[src/rtl/hazard_control_pkg.sv]
// ============================================================================
// hazard_control_pkg : shared FSM state and RegDst encodings for hazard logic
// Revision 1.0
// ============================================================================
`default_nettype none

package hazard_control_pkg;

   typedef enum logic [1:0] {
      ST_RUN   = 2'd0,
      ST_STALL = 2'd1,
      ST_FLUSH = 2'd2
   } state_e;

   localparam logic [1:0] RD_RT = 2'd0;
   localparam logic [1:0] RD_RD = 2'd1;
   localparam logic [1:0] RD_RA = 2'd2;

   localparam logic [4:0] REG_ZERO = 5'd0;
   localparam logic [4:0] REG_RA   = 5'd31;

endpackage

`default_nettype wire

[src/rtl/hazard_compare.sv]
// ============================================================================
// hazard_compare : EX destination select and load-use compare against Decode
// Revision 1.0
// ============================================================================
`default_nettype none

module hazard_compare
   import hazard_control_pkg::*;
#(
   parameter int REG_W = 5
) (
   input  logic [REG_W-1:0] id_rs,
   input  logic [REG_W-1:0] id_rt,
   input  logic             id_uses_rs,
   input  logic             id_uses_rt,
   input  logic             ex_MemRead,
   input  logic             ex_RegWrite,
   input  logic [REG_W-1:0] ex_rt,
   input  logic [REG_W-1:0] ex_rd,
   input  logic [1:0]       ex_RegDst,
   output logic             load_use
);

   localparam logic [REG_W-1:0] C_ZERO = REG_W'(REG_ZERO);
   localparam logic [REG_W-1:0] C_RA   = REG_W'(REG_RA);

   logic [REG_W-1:0] ex_dest;
   logic             has_dest;
   logic             src_hit;

   always_comb begin
      ex_dest  = C_ZERO;
      has_dest = 1'b1;
      case (ex_RegDst)
         RD_RT:   ex_dest = ex_rt;
         RD_RD:   ex_dest = ex_rd;
         RD_RA:   ex_dest = C_RA;
         default: has_dest = 1'b0;
      endcase
   end

   // $zero is never a real producer, so a load into it cannot create a hazard
   always_comb begin
      src_hit  = (id_uses_rs && (id_rs == ex_dest)) ||
                 (id_uses_rt && (id_rt == ex_dest));
      load_use = ex_MemRead && ex_RegWrite && has_dest &&
                 (ex_dest != C_ZERO) && src_hit;
   end

endmodule

`default_nettype wire

[src/rtl/hazard_control.sv]
// ============================================================================
// hazard_control : load-use stall and MEM redirect flush sequencing, counters
// Revision 1.0
// ============================================================================
`default_nettype none

module hazard_control
   import hazard_control_pkg::*;
#(
   parameter int NUM_REGS = 32,
   parameter int CNT_W    = 32
) (
   input  logic                        Clk,
   input  logic                        Reset,
   input  logic [$clog2(NUM_REGS)-1:0] id_rs,
   input  logic [$clog2(NUM_REGS)-1:0] id_rt,
   input  logic                        id_uses_rs,
   input  logic                        id_uses_rt,
   input  logic                        ex_MemRead,
   input  logic                        ex_RegWrite,
   input  logic [$clog2(NUM_REGS)-1:0] ex_rt,
   input  logic [$clog2(NUM_REGS)-1:0] ex_rd,
   input  logic [1:0]                  ex_RegDst,
   input  logic                        mem_redirect,
   output logic                        PCWrite,
   output logic                        IFID_Write,
   output logic                        IFID_Flush,
   output logic                        IDEX_Flush,
   output logic                        EXMEM_Flush,
   output logic [CNT_W-1:0]            stall_count,
   output logic [CNT_W-1:0]            flush_count
);

   localparam int              REG_W   = $clog2(NUM_REGS);
   localparam logic [CNT_W-1:0] CNT_ONE = {{(CNT_W-1){1'b0}}, 1'b1};
   localparam logic [CNT_W-1:0] CNT_MAX = '1;

   state_e           state_q, state_d;
   logic [CNT_W-1:0] stall_count_q, stall_count_d;
   logic [CNT_W-1:0] flush_count_q, flush_count_d;
   logic             load_use;

   hazard_compare #(
      .REG_W (REG_W)
   ) u_compare (
      .id_rs       (id_rs),
      .id_rt       (id_rt),
      .id_uses_rs  (id_uses_rs),
      .id_uses_rt  (id_uses_rt),
      .ex_MemRead  (ex_MemRead),
      .ex_RegWrite (ex_RegWrite),
      .ex_rt       (ex_rt),
      .ex_rd       (ex_rd),
      .ex_RegDst   (ex_RegDst),
      .load_use    (load_use)
   );

   always_comb begin
      state_d     = ST_RUN;
      PCWrite     = 1'b1;
      IFID_Write  = 1'b1;
      IFID_Flush  = 1'b0;
      IDEX_Flush  = 1'b0;
      EXMEM_Flush = 1'b0;
      if (!Reset) begin
         IFID_Flush  = 1'b1;
         IDEX_Flush  = 1'b1;
         EXMEM_Flush = 1'b1;
      end else begin
         case (state_q)
            ST_RUN: begin
               if (mem_redirect) begin
                  state_d     = ST_FLUSH;
                  IFID_Flush  = 1'b1;
                  IDEX_Flush  = 1'b1;
                  EXMEM_Flush = 1'b1;
               end else if (load_use) begin
                  state_d    = ST_STALL;
                  PCWrite    = 1'b0;
                  IFID_Write = 1'b0;
                  IDEX_Flush = 1'b1;
               end
            end
            ST_STALL: begin
               if (mem_redirect) begin
                  state_d     = ST_FLUSH;
                  IFID_Flush  = 1'b1;
                  IDEX_Flush  = 1'b1;
                  EXMEM_Flush = 1'b1;
               end
            end
            // Decode and EX hold bubbles here, so neither hazard source is real
            ST_FLUSH: state_d = ST_RUN;
            default:  state_d = ST_RUN;
         endcase
      end
   end

   always_comb begin
      stall_count_d = stall_count_q;
      flush_count_d = flush_count_q;
      if (!PCWrite && (stall_count_q != CNT_MAX)) begin
         stall_count_d = stall_count_q + CNT_ONE;
      end
      if (EXMEM_Flush && (flush_count_q != CNT_MAX)) begin
         flush_count_d = flush_count_q + CNT_ONE;
      end
   end

   always_ff @(posedge Clk) begin
      if (!Reset) begin
         state_q       <= ST_RUN;
         stall_count_q <= '0;
         flush_count_q <= '0;
      end else begin
         state_q       <= state_d;
         stall_count_q <= stall_count_d;
         flush_count_q <= flush_count_d;
      end
   end

   assign stall_count = stall_count_q;
   assign flush_count = flush_count_q;

endmodule

`default_nettype wire
[config.mk]
export PLATFORM = ihp-sg13g2
export DESIGN_NAME = hazard_control
export DESIGN_NICKNAME = d
export VERILOG_FILES = /design/src/rtl/hazard_control_pkg.sv /design/src/rtl/hazard_compare.sv /design/src/rtl/hazard_control.sv
export SDC_FILE = /design/constraint.sdc
export NUM_CORES = 1
export LEC_CHECK = 0
export BUFFER_PORTS_ARGS = -buffer_cell sg13g2_buf_2
export CAP_MARGIN = 20
export CORE_MARGIN = 24
export CORE_UTILIZATION = 44
export CTS_BUF_LIST = sg13g2_buf_4 sg13g2_buf_8 sg13g2_buf_16
export CTS_CLUSTER_DIAMETER = 120
export DETAILED_ROUTE_END_ITERATION = 10
export GPL_TIMING_DRIVEN = 0
export PLACE_DENSITY_LB_ADDON = 0.1
export SLEW_MARGIN = 10
export SYNTH_ARGS = -nofsm -noshare
export SYNTH_HDL_FRONTEND = slang
export SYNTH_SLANG_ARGS = --single-unit
export TNS_END_PERCENT = 5
[constraint.sdc]
create_clock -name Clk -period 2.1 [get_ports Clk]
set_clock_uncertainty 0.1 [all_clocks]
set_input_delay 0.42 -clock Clk [delete_from_list [all_inputs] [get_ports Clk]]
set_output_delay 0.42 -clock Clk [all_outputs]
set_load 0.005 [all_outputs]
### Word-level counts from Yosys, hierarchy flattened

Cells that the tools add are included.

| word-level totals | value |
|---|---|
| flip-flop bits (word level) | 66 |
| word-level logic and storage cells | 44 |
| output and inout port bits | 69 |

| operators by class | value |
|---|---|
| muxes and demuxes | 17 |
| add/sub/neg operators | 2 |
| equal/unequal tests | 7 |
| reductions and logical operators | 15 |

Operators with widths:

| kind | number |
|---|---|
| $add A32 B1 Y32 const B | 2 |
| $ne A32 B32 Y1 const B | 2 |
| $pmux W5 S3 | 1 |
| $mux W1 | 12 |
| $eq A5 B5 Y1 | 2 |
| $logic_and A1 B1 Y1 | 8 |
| $reduce_bool A5 Y1 | 1 |
| $eq A2 B1 Y1 const B | 2 |
| $logic_not A2 Y1 | 2 |
| $mux W2 | 2 |
| $pmux W2 S2 | 1 |
| $reduce_or A3 Y1 | 1 |
| $eq A2 B2 Y1 const B | 1 |
| $pmux W1 S2 | 1 |
| $reduce_or A2 Y1 | 1 |
| $logic_not A1 Y1 | 1 |
| $logic_or A1 B1 Y1 | 1 |

### Longest topological paths before layout

Gate-level depths: netlist (run 1).

| depth | value |
|---|---|
| depth in word-level cells | 12 |
| mapped depth | 12 |
| mapped depth without buffers | 8 |

### Hierarchy

Synthesis (run 1) repeated with hierarchy kept, for this count alone.

| unflattened totals | value |
|---|---|
| cell total of the unflattened synthesis | 505 |
| area total of the unflattened synthesis | 7896.2 µm² |

Modules (own cells, without submodules):

| module | cells an instance | sequential area each (µm²) | times used | area an instance (µm²) |
|---|---|---|---|---|
| hazard_control | 436 | 3233.3 | 1 | 6980.0 |
| hazard_compare | 69 | 0.0 | 1 | 916.2 |

### Worst setup path after synthesis (run 1)

OpenSTA, ideal clock, no wires.

| timing path | value |
|---|---|
| path kind | input to output |
| start point | in ex_rd[2] |
| end point | out PCWrite |
| data arrival time | 1.560 ns |
| data required time | 1.580 ns |
| cell stages on the path | 10 |
| setup slack | 0.020 ns |
| path through | nor2b_1 mux2_1 a221oi_1 nand4_1 and2_1 buf_4 buf_4 nor3_1 inv_1 buf_1 |

| between the ends | value |
|---|---|
| word-level cells in the longest chain between the ends | 9 |
| elaborated cells on any way between the ends | 13 |

RTL lines:

| item | line | RTL |
|---|---|---|
| start: declaration | hazard_control.sv:22 | `input logic [$clog2(NUM_REGS)-1:0] ex_rd,` |
| $pmux W5 S3 (*) | hazard_compare.sv:34 | `case (ex_RegDst)` |
| $eq A5 B5 Y1 (on tied branches) | hazard_compare.sv:44, hazard_compare.sv:45 |  |
| $logic_and A1 B1 Y1 (on tied branches) | hazard_compare.sv:44, hazard_compare.sv:45 |  |
| $logic_or A1 B1 Y1 | hazard_compare.sv:44 | `src_hit = (id_uses_rs && (id_rs == ex_dest)) \|\|` |
| $logic_and A1 B1 Y1 (*) | hazard_compare.sv:47 | `(ex_dest != C_ZERO) && src_hit;` |
| $mux W1 (*) (4 in series) | n/a |  |
| end: declaration | hazard_control.sv:25 | `output logic PCWrite,` |

Mark *: on every way between the ends. The rest lies on a longest branch, timed or not.

### Worst setup path after layout (run 1)

| timing path | value |
|---|---|
| start point | in ex_RegDst[1] |
| end point | out IDEX_Flush |

| between the ends | value |
|---|---|
| word-level cells in the longest chain between the ends | 10 |
| elaborated cells on any way between the ends | 19 |

RTL lines:

| item | line | RTL |
|---|---|---|
| start: declaration | hazard_control.sv:23 | `input logic [1:0] ex_RegDst,` |
| $eq A2 B2 Y1, or another cell as far along | hazard_compare.sv:34 |  |
| $pmux W5 S3 or $reduce_or A3 Y1 (tied branches) | n/a |  |
| $eq A5 B5 Y1, or another cell as far along | hazard_compare.sv:44 |  |
| $logic_and A1 B1 Y1 (on tied branches) | hazard_compare.sv:44, hazard_compare.sv:45, hazard_compare.sv:46 |  |
| $logic_or A1 B1 Y1 or $logic_and A1 B1 Y1 (tied branches) | hazard_compare.sv:44, hazard_compare.sv:46 |  |
| $logic_and A1 B1 Y1 (*) | hazard_compare.sv:47 |  |
| $mux W1 (*) | hazard_control.sv:77 | `end else if (load_use) begin` |
| $mux W1 (*) | hazard_control.sv:72 | `if (mem_redirect) begin` |
| $pmux W1 S2 (*) | hazard_control.sv:70 | `case (state_q)` |
| $mux W1 (*) | hazard_control.sv:65 | `if (!Reset) begin` |
| end: declaration | hazard_control.sv:28 | `output logic IDEX_Flush,` |

Marked as above.

==> results of run 1 <==
-- worst max-delay path by stage --
| stage | from | end | slack, ps | depth (start not counted) |
|---|---|---|---|---|
| floorplan | ex_rd[2] | PCWrite | 20 | 10 |
| global route | state_q[1] | PCWrite | -410 | 12 |
| finish | ex_RegDst[1] | IDEX_Flush | -230 | 14 |
| CTS | state_q[0] | PCWrite | -220 | 12 |
| global placement | ex_RegDst[1] | PCWrite | -370 | 13 |
| detailed placement | ex_RegDst[0] | PCWrite | -740 | 16 |
-- repair_timing --
item / CTS / global route
endpoints found under the setup margin: 7 / 26
gates resized for setup: 31 / 17
pin swaps: 17 / 9
setup buffers: 43 / 2
-- state kept, by name, summed over array words and instances (netlist names) --
name and cells:
stall_count 32, state_q 2, flush_count 32
-- power by group --
group / internal, mW / switching [mW]
registers: 1.71 / 0.00572
logic: 0.0830 / 0.104
clock network: 1.18 / 0.480
total: 2.97 / 0.589
-- critical path, stage by stage --
cell and delay, ps:
buf_8 60, buf_4 80, buf_8 90, nand2_1 40, nand4_1 160, buf_2 130
nor3_2 90, nand4_1 160, buf_1 110, and2_2 110, buf_16 80, buf_2 120
nand2_1 70, buf_2 80
-- stage by stage --
| stage | TNS [ps] | utilization [%] | cells |
|---|---|---|---|
| after floorplan | 0 | - | 566 |
| after global placement | -1620 | 53.9 | 662 |
| after detailed placement | -12520 | 54.9 | 686 |
| after CTS | -1320 | 62.4 | 758 |
| after global routing | -3080 | 62.5 | 751 |
| final | -1200 | 62.5 | 751 |
-- layout make-up --
cell class | instances | area share (%)
flip-flops and latches | 66 | 30.0
inverters | 10 | 0.504
clock buffers | 17 | 6.86
tie cells | 66 | 4.44
repair buffers | 156 | 13.6
clock inverters | 14 | 0.706
multi-input cells | 389 | 40.6
plain buffers | 33 | 3.31
-- metal layers --
layer	share of wire (%)	track usage (%)
Metal5	0.085	0
Metal4	2.1	0.0802
Metal3	42	11.7
Metal2	55	19.8
-- synthesized netlist by cell type (8+ instances only) --
master,count,area (um^2)
dfrbpq_1,66,3230
nor2_1,57,414
and2_1,40,363
mux2_1,35,635
nand2_1,33,240
nand2b_1,24,218
a21oi_1,22,200
buf_1,20,145
nor4_2,20,435
nand3_1,19,172
nor3_1,16,145
nor4_1,15,163
nor2b_1,14,127
xor2_1,14,203
nand4_1,12,131
and4_1,11,160
inv_1,10,54.4
o21ai_1,10,90.7
xnor2_1,10,145
or2_1,8,72.6
-- kinds of logic after synthesis --
logic type | after synthesis
AO/OA/AOI/OAI | 39
AND/OR/NAND/NOR | 291
buffers and inverters | 45
flip-flops | 66
multiplexers | 35
other | 1
XOR/XNOR | 24
==> reports/results.tsv, run 1 <==
stage	metric	value	unit
outcome	status	finished, violations left	
outcome	failing checks	max-fanout violations, negative setup slack	
worst_hold_path	Worst Hold Launch	mem_redirect	
placed_design	GPL Wtd Cong	0.539	
timing	RSZ-0062 raised after global routing	yes	
power	Final Total Pwr	3.56	mW
power	PwrDens	330	nW/um^2
timing	endpoints failing hold	0	
finish	synth-to-layout area growth	35.5	%
clock_tree	CTS tree	done	
finish	most frequent cells in the layout	buf_2, tiehi, dfrbpq_1	
finish	Antenna Cells	0	
clock_tree	cts bufs inserted	17	
floorplan	tapcell count	0	
detailed_routing	DR WL/cell	25.0	um
global_routing	Global Route Usage Sum	7.66	%
synth	post-synthesis mux area share	7.97	%
timing	final setup margin	-233	ps
finish	most common cell after layout, fill and taps aside	buf_2	
finish	number of fillers in the final layout	912	
synth	#FFs+latches synth	66	
worst_hold_path	Hold Crit Class	primary input to flip-flop	
synth	synth warn	1	
global_routing	remaining global-route overflow	0	
timing	Fmax	429	MHz
worst_setup_path	Worst Path Max Fanout	8	
placed_design	DP Area	9490	um^2
timing	Final Slew Violations	0	
finish	area of the multi-input gates	4380	um^2
timing	slew margin rel.	86.7	%
detailed_routing	via count	4122	
clock_tree	Clock Sinks	66	
synth	count of different cell masters after synthesis	35	
synth	xor/xnor share of the synthesized area	4.37	%
finish	fraction of layout cells with a size suffix above 1	24.5	%
clock_tree	clock latency on the worst-skew pair	460	ps
synth	Top FF cell, synth	dfrbpq_1	
synth	Seq/Total Area, Yosys	40.6	%
timing	fin crit share	111	%
finish	cell area after layout	10800	um^2
power	Lkg Pwr	468	nW
timing	Tightest Pin Transition	333	ps
detailed_routing	Metal4 Wirelength	386	um
detailed_routing	Metal2 WL	10.4	mm
clock_tree	post-cts hold buffer count	0	
clock_tree	CTS clock-pin slew for the worst setup and hold paths	30	ps
worst_setup_path	worst flop-to-flop path startpoint	state_q[1]	
worst_setup_path	FF-to-FF End	stall_count[26]	
detailed_routing	number of vias per cell	5.49	
finish	nets	768	
worst_setup_path	Critical Setup Path Class	primary input to primary output	
timing	max-fanout violation count	1	
clock_tree	Max Root-Sink Buffers	2	
worst_hold_path	WHS Endpoint	state_q[1]	
global_routing	initial antenna violation count	0	
floorplan	# IOs	98	
synth	syn avg cell area	15.9	um^2
placed_design	Worst Setup Slack post-DPL	-736	ps
global_routing	first-pass GRT wire length	29.6	mm
worst_setup_path	CP Capture Type	primary output	
worst_setup_path	Reg2Reg Setup Slack	-130	ps
global_routing	largest net degree at the start of global routing	17	
global_routing	vias in the first global route	4327	
flow_run	Max Cap Viol	0	
synth	synthesized area	7970	um^2
synth	Compound-Gate Fraction of Synth Area	4.76	%
worst_setup_path	R2R depth	20	
synth	Simple-Gate Fraction of Synth Area	36.8	%
worst_hold_path	Hold Path Depth	3	
floorplan	core area	17300	um^2
timing	minimum clock period	2330	ps
power	maximum vdd drop	5.74	mV
clock_tree	Root Driver	buf_4	
synth	cell count after synthesis	501	
floorplan	starting density of the core	46.1	%
worst_setup_path	Req. time, crit path	1580	ps
finish	register area	3240	um^2
floorplan	Die Ht	183	um
placed_design	Detailed Place HPWL	14.4	mm
detailed_routing	starting DRC count in detailed routing	187	
synth	largest family of logic cells by synthesized area	simple AND/OR/NAND/NOR gates	
detailed_routing	DR DRC count	0	
timing	Setup Viol. Count Final	8	
placed_design	PortBufs	96	
detailed_routing	Post-DRT Antenna Nets	0	
floorplan	die footprint	33300	um^2
clock_tree	H-tree depth	4	
detailed_routing	Detailed Routing Iterations Pass 1	4	
timing	Min Hold Slack	87.8	ps
detailed_routing	Total Wirelength	18.8	mm
worst_setup_path	worst path arrival time	1810	ps
worst_setup_path	CP Launch Type	primary input	
floorplan	die width	183	um
floorplan	Rows	34	
detailed_routing	WL Metal3	7.99	mm
No activity file was read; power rests on OpenSTA's default activity.
==> inputs of run 2 (changes only) <==
- CORE_UTILIZATION: 44 -> 57
==> reports/results.tsv, run 2 (same netlist as run 1, synthesis figures left out) <==
stage	metric	value	unit
global_routing	Metal4 Track Usage GR	0.463	%
timing	slew margin rel.	86.4	%
finish	Layout Cells excl Fill	754	
placed_design	Placed Instances	686	
timing	Final Slew Violations	0	
worst_setup_path	cell family with most CP delay	buffers and inverters	
outcome	status	finished, violations left	
worst_setup_path	CP Capture Type	primary output	
timing	max-fanout violation count	1	
floorplan	die footprint	27600	um^2
timing	Setup Viol. Count Final	8	
global_routing	vias in the first global route	4447	
clock_tree	Max Root-Sink Buffers	2	
global_routing	busiest grt layer	Metal2	
flow_run	Max Cap Viol	0	
worst_setup_path	CP peak stage delay	170	ps
finish	fraction of layout cells with a size suffix above 1	24.3	%
worst_setup_path	Buffers & Inverters on Critical Path	8	
floorplan	Die Ht	166	um
clock_tree	Root Driver	buf_4	
power	Lkg Pwr	244	nW
timing	Tightest Pin Transition	342	ps
worst_setup_path	Worst Path Max Fanout	8	
global_routing	first-pass GRT wire length	30.3	mm
timing	fin crit share	113	%
clock_tree	clock latency on the worst-skew pair	450	ps
worst_hold_path	Hold Crit Class	primary input to flip-flop	
worst_setup_path	CP Launch Type	primary input	
finish	most frequent cells in the layout	buf_2, buf_1, dfrbpq_1, tiehi, nor2_1	
worst_setup_path	Critical Setup Path Class	primary input to primary output	
floorplan	tapcell count	0	
finish	number of fillers in the final layout	517	
finish	Antenna Cells	0	
detailed_routing	Post-DRT Antenna Nets	0	
placed_design	GPL Wtd Cong	0.557	
detailed_routing	DR DRC count	0	
finish	cell area after layout	10900	um^2
outcome	failing checks	max-fanout violations, negative setup slack	
worst_setup_path	R2R depth	22	
worst_setup_path	instance count on the critical path	14	
placed_design	Detailed Place HPWL	14.0	mm
timing	endpoints failing hold	0	
worst_hold_path	Hold Path Depth	3	
clock_tree	cts bufs inserted	17	
floorplan	# IOs	98	
global_routing	remaining global-route overflow	0	
finish	most common cell after layout, fill and taps aside	buf_2	
finish	nets	771	
worst_setup_path	critical path cell sequence	buf_8 -> buf_8 -> buf_16 -> nand2_1 -> nand4_1 -> buf_1 -> nor3_2 -> nand4_1 -> buf_1 -> and2_2 -> buf_8 -> buf_1 -> nand2_1 -> buf_2	
worst_setup_path	Req. time, crit path	1580	ps
timing	minimum clock period	2370	ps
power	maximum vdd drop	16.4	mV
detailed_routing	DR WL/cell	25.6	um
floorplan	Rows	30	
detailed_routing	starting DRC count in detailed routing	346	
timing	Fmax	422	MHz
global_routing	largest net degree at the start of global routing	17	
clock_tree	Clock Sinks	66	
worst_setup_path	slowest stage cell, crit path	nand4_1	
global_routing	Metal2 Use GR	24.7	%
clock_tree	H-tree depth	4	
power	PwrDens	328	nW/um^2
timing	RSZ-0062 raised after global routing	yes	
detailed_routing	via count	4359	
timing	final setup margin	-272	ps
placed_design	DP Area	9490	um^2
detailed_routing	Total Wirelength	19.3	mm
clock_tree	CTS tree	done	
global_routing	Global Route Usage Sum	9.42	%
worst_setup_path	worst path arrival time	1850	ps
finish	synth-to-layout area growth	36.3	%
floorplan	core area	13400	um^2
clock_tree	CTS clock-pin slew for the worst setup and hold paths	30	ps
placed_design	PortBufs	96	
global_routing	initial antenna violation count	0	
floorplan	starting density of the core	59.5	%
detailed_routing	number of vias per cell	5.78	
global_routing	Metal3 Resource Use GR	13.8	%
detailed_routing	Detailed Routing Iterations Pass 1	4	
floorplan	die width	166	um
[run 2: changes by cell type in the layout (fill, tap and decap cells not counted), sizes merged]
cell / change
buf: +3
[run 2: where the power goes]
part	total [mW]	switching, mW	internal (mW)
combinational	0.197	0.108	0.0890
sequential	1.71	0.00523	1.71
clock	1.66	0.476	1.18
[run 2: worst min-delay path, cell delays in order]
cell      delay [ps]
buf_2             80
nand2b_1          70
nor2_1            40
[run 2: path summary, 6_finish.rpt]
| check | from | end | slack [ps] |
|---|---|---|---|
| setup reg to reg | state_q[1] | stall_count[26] | -200 |
| setup / recovery | ex_RegDst[1] | IDEX_Flush | -270 |
| hold reg to reg | flush_count[31] | flush_count[31] | 220 |
| hold / removal | mem_redirect | state_q[1] | 100 |
[run 2: what timing repair did]
action	4_1_cts	5_1_grt
setup buffers	44	3
hold buffers	0	0
endpoints found under the setup margin	3	25
pin swaps	19	10
gates resized for setup	31	19
[run 2: per-layer routing]
metal | wire, um | part of all wire, % | vias up
Metal5 | 19 | 0.098 | -
Metal1 | - | - | 2223
Metal3 | 7950 | 41 | 191
Metal4 | 1150 | 5.9 | 2
Metal2 | 10200 | 53 | 1943
[run 2: final cells by class]
| type | count | area (um^2) | share of cell area [%] |
|---|---|---|---|
| buffer | 33 | 388 | 3.58 |
| clock buffer | 17 | 740 | 6.82 |
| clock inverter | 14 | 76.2 | 0.702 |
| inverter | 10 | 54.4 | 0.501 |
| multi-input combinational | 389 | 4390 | 40.4 |
| sequential | 66 | 3230 | 29.8 |
| tie | 66 | 479 | 4.41 |
| timing repair buffer | 159 | 1500 | 13.8 |
[run 2: through the flow]
stage / worst slack, ps / power (mW) / TNS (ps) / hold slack, ps / util (%)
after floorplan: 19.9 / 1.83 / 0 / 187 / -
after global placement: -393 / 1.88 / -1180 / 192 / 69.5
after detailed placement: -759 / 1.90 / -11880 / 203 / 70.8
after CTS: -228 / 3.57 / -1500 / 90.5 / 80.5
after global routing: -415 / 3.67 / -3480 / 110 / 81.1
final: -272 / 3.57 / -1700 / 97.1 / 81.1
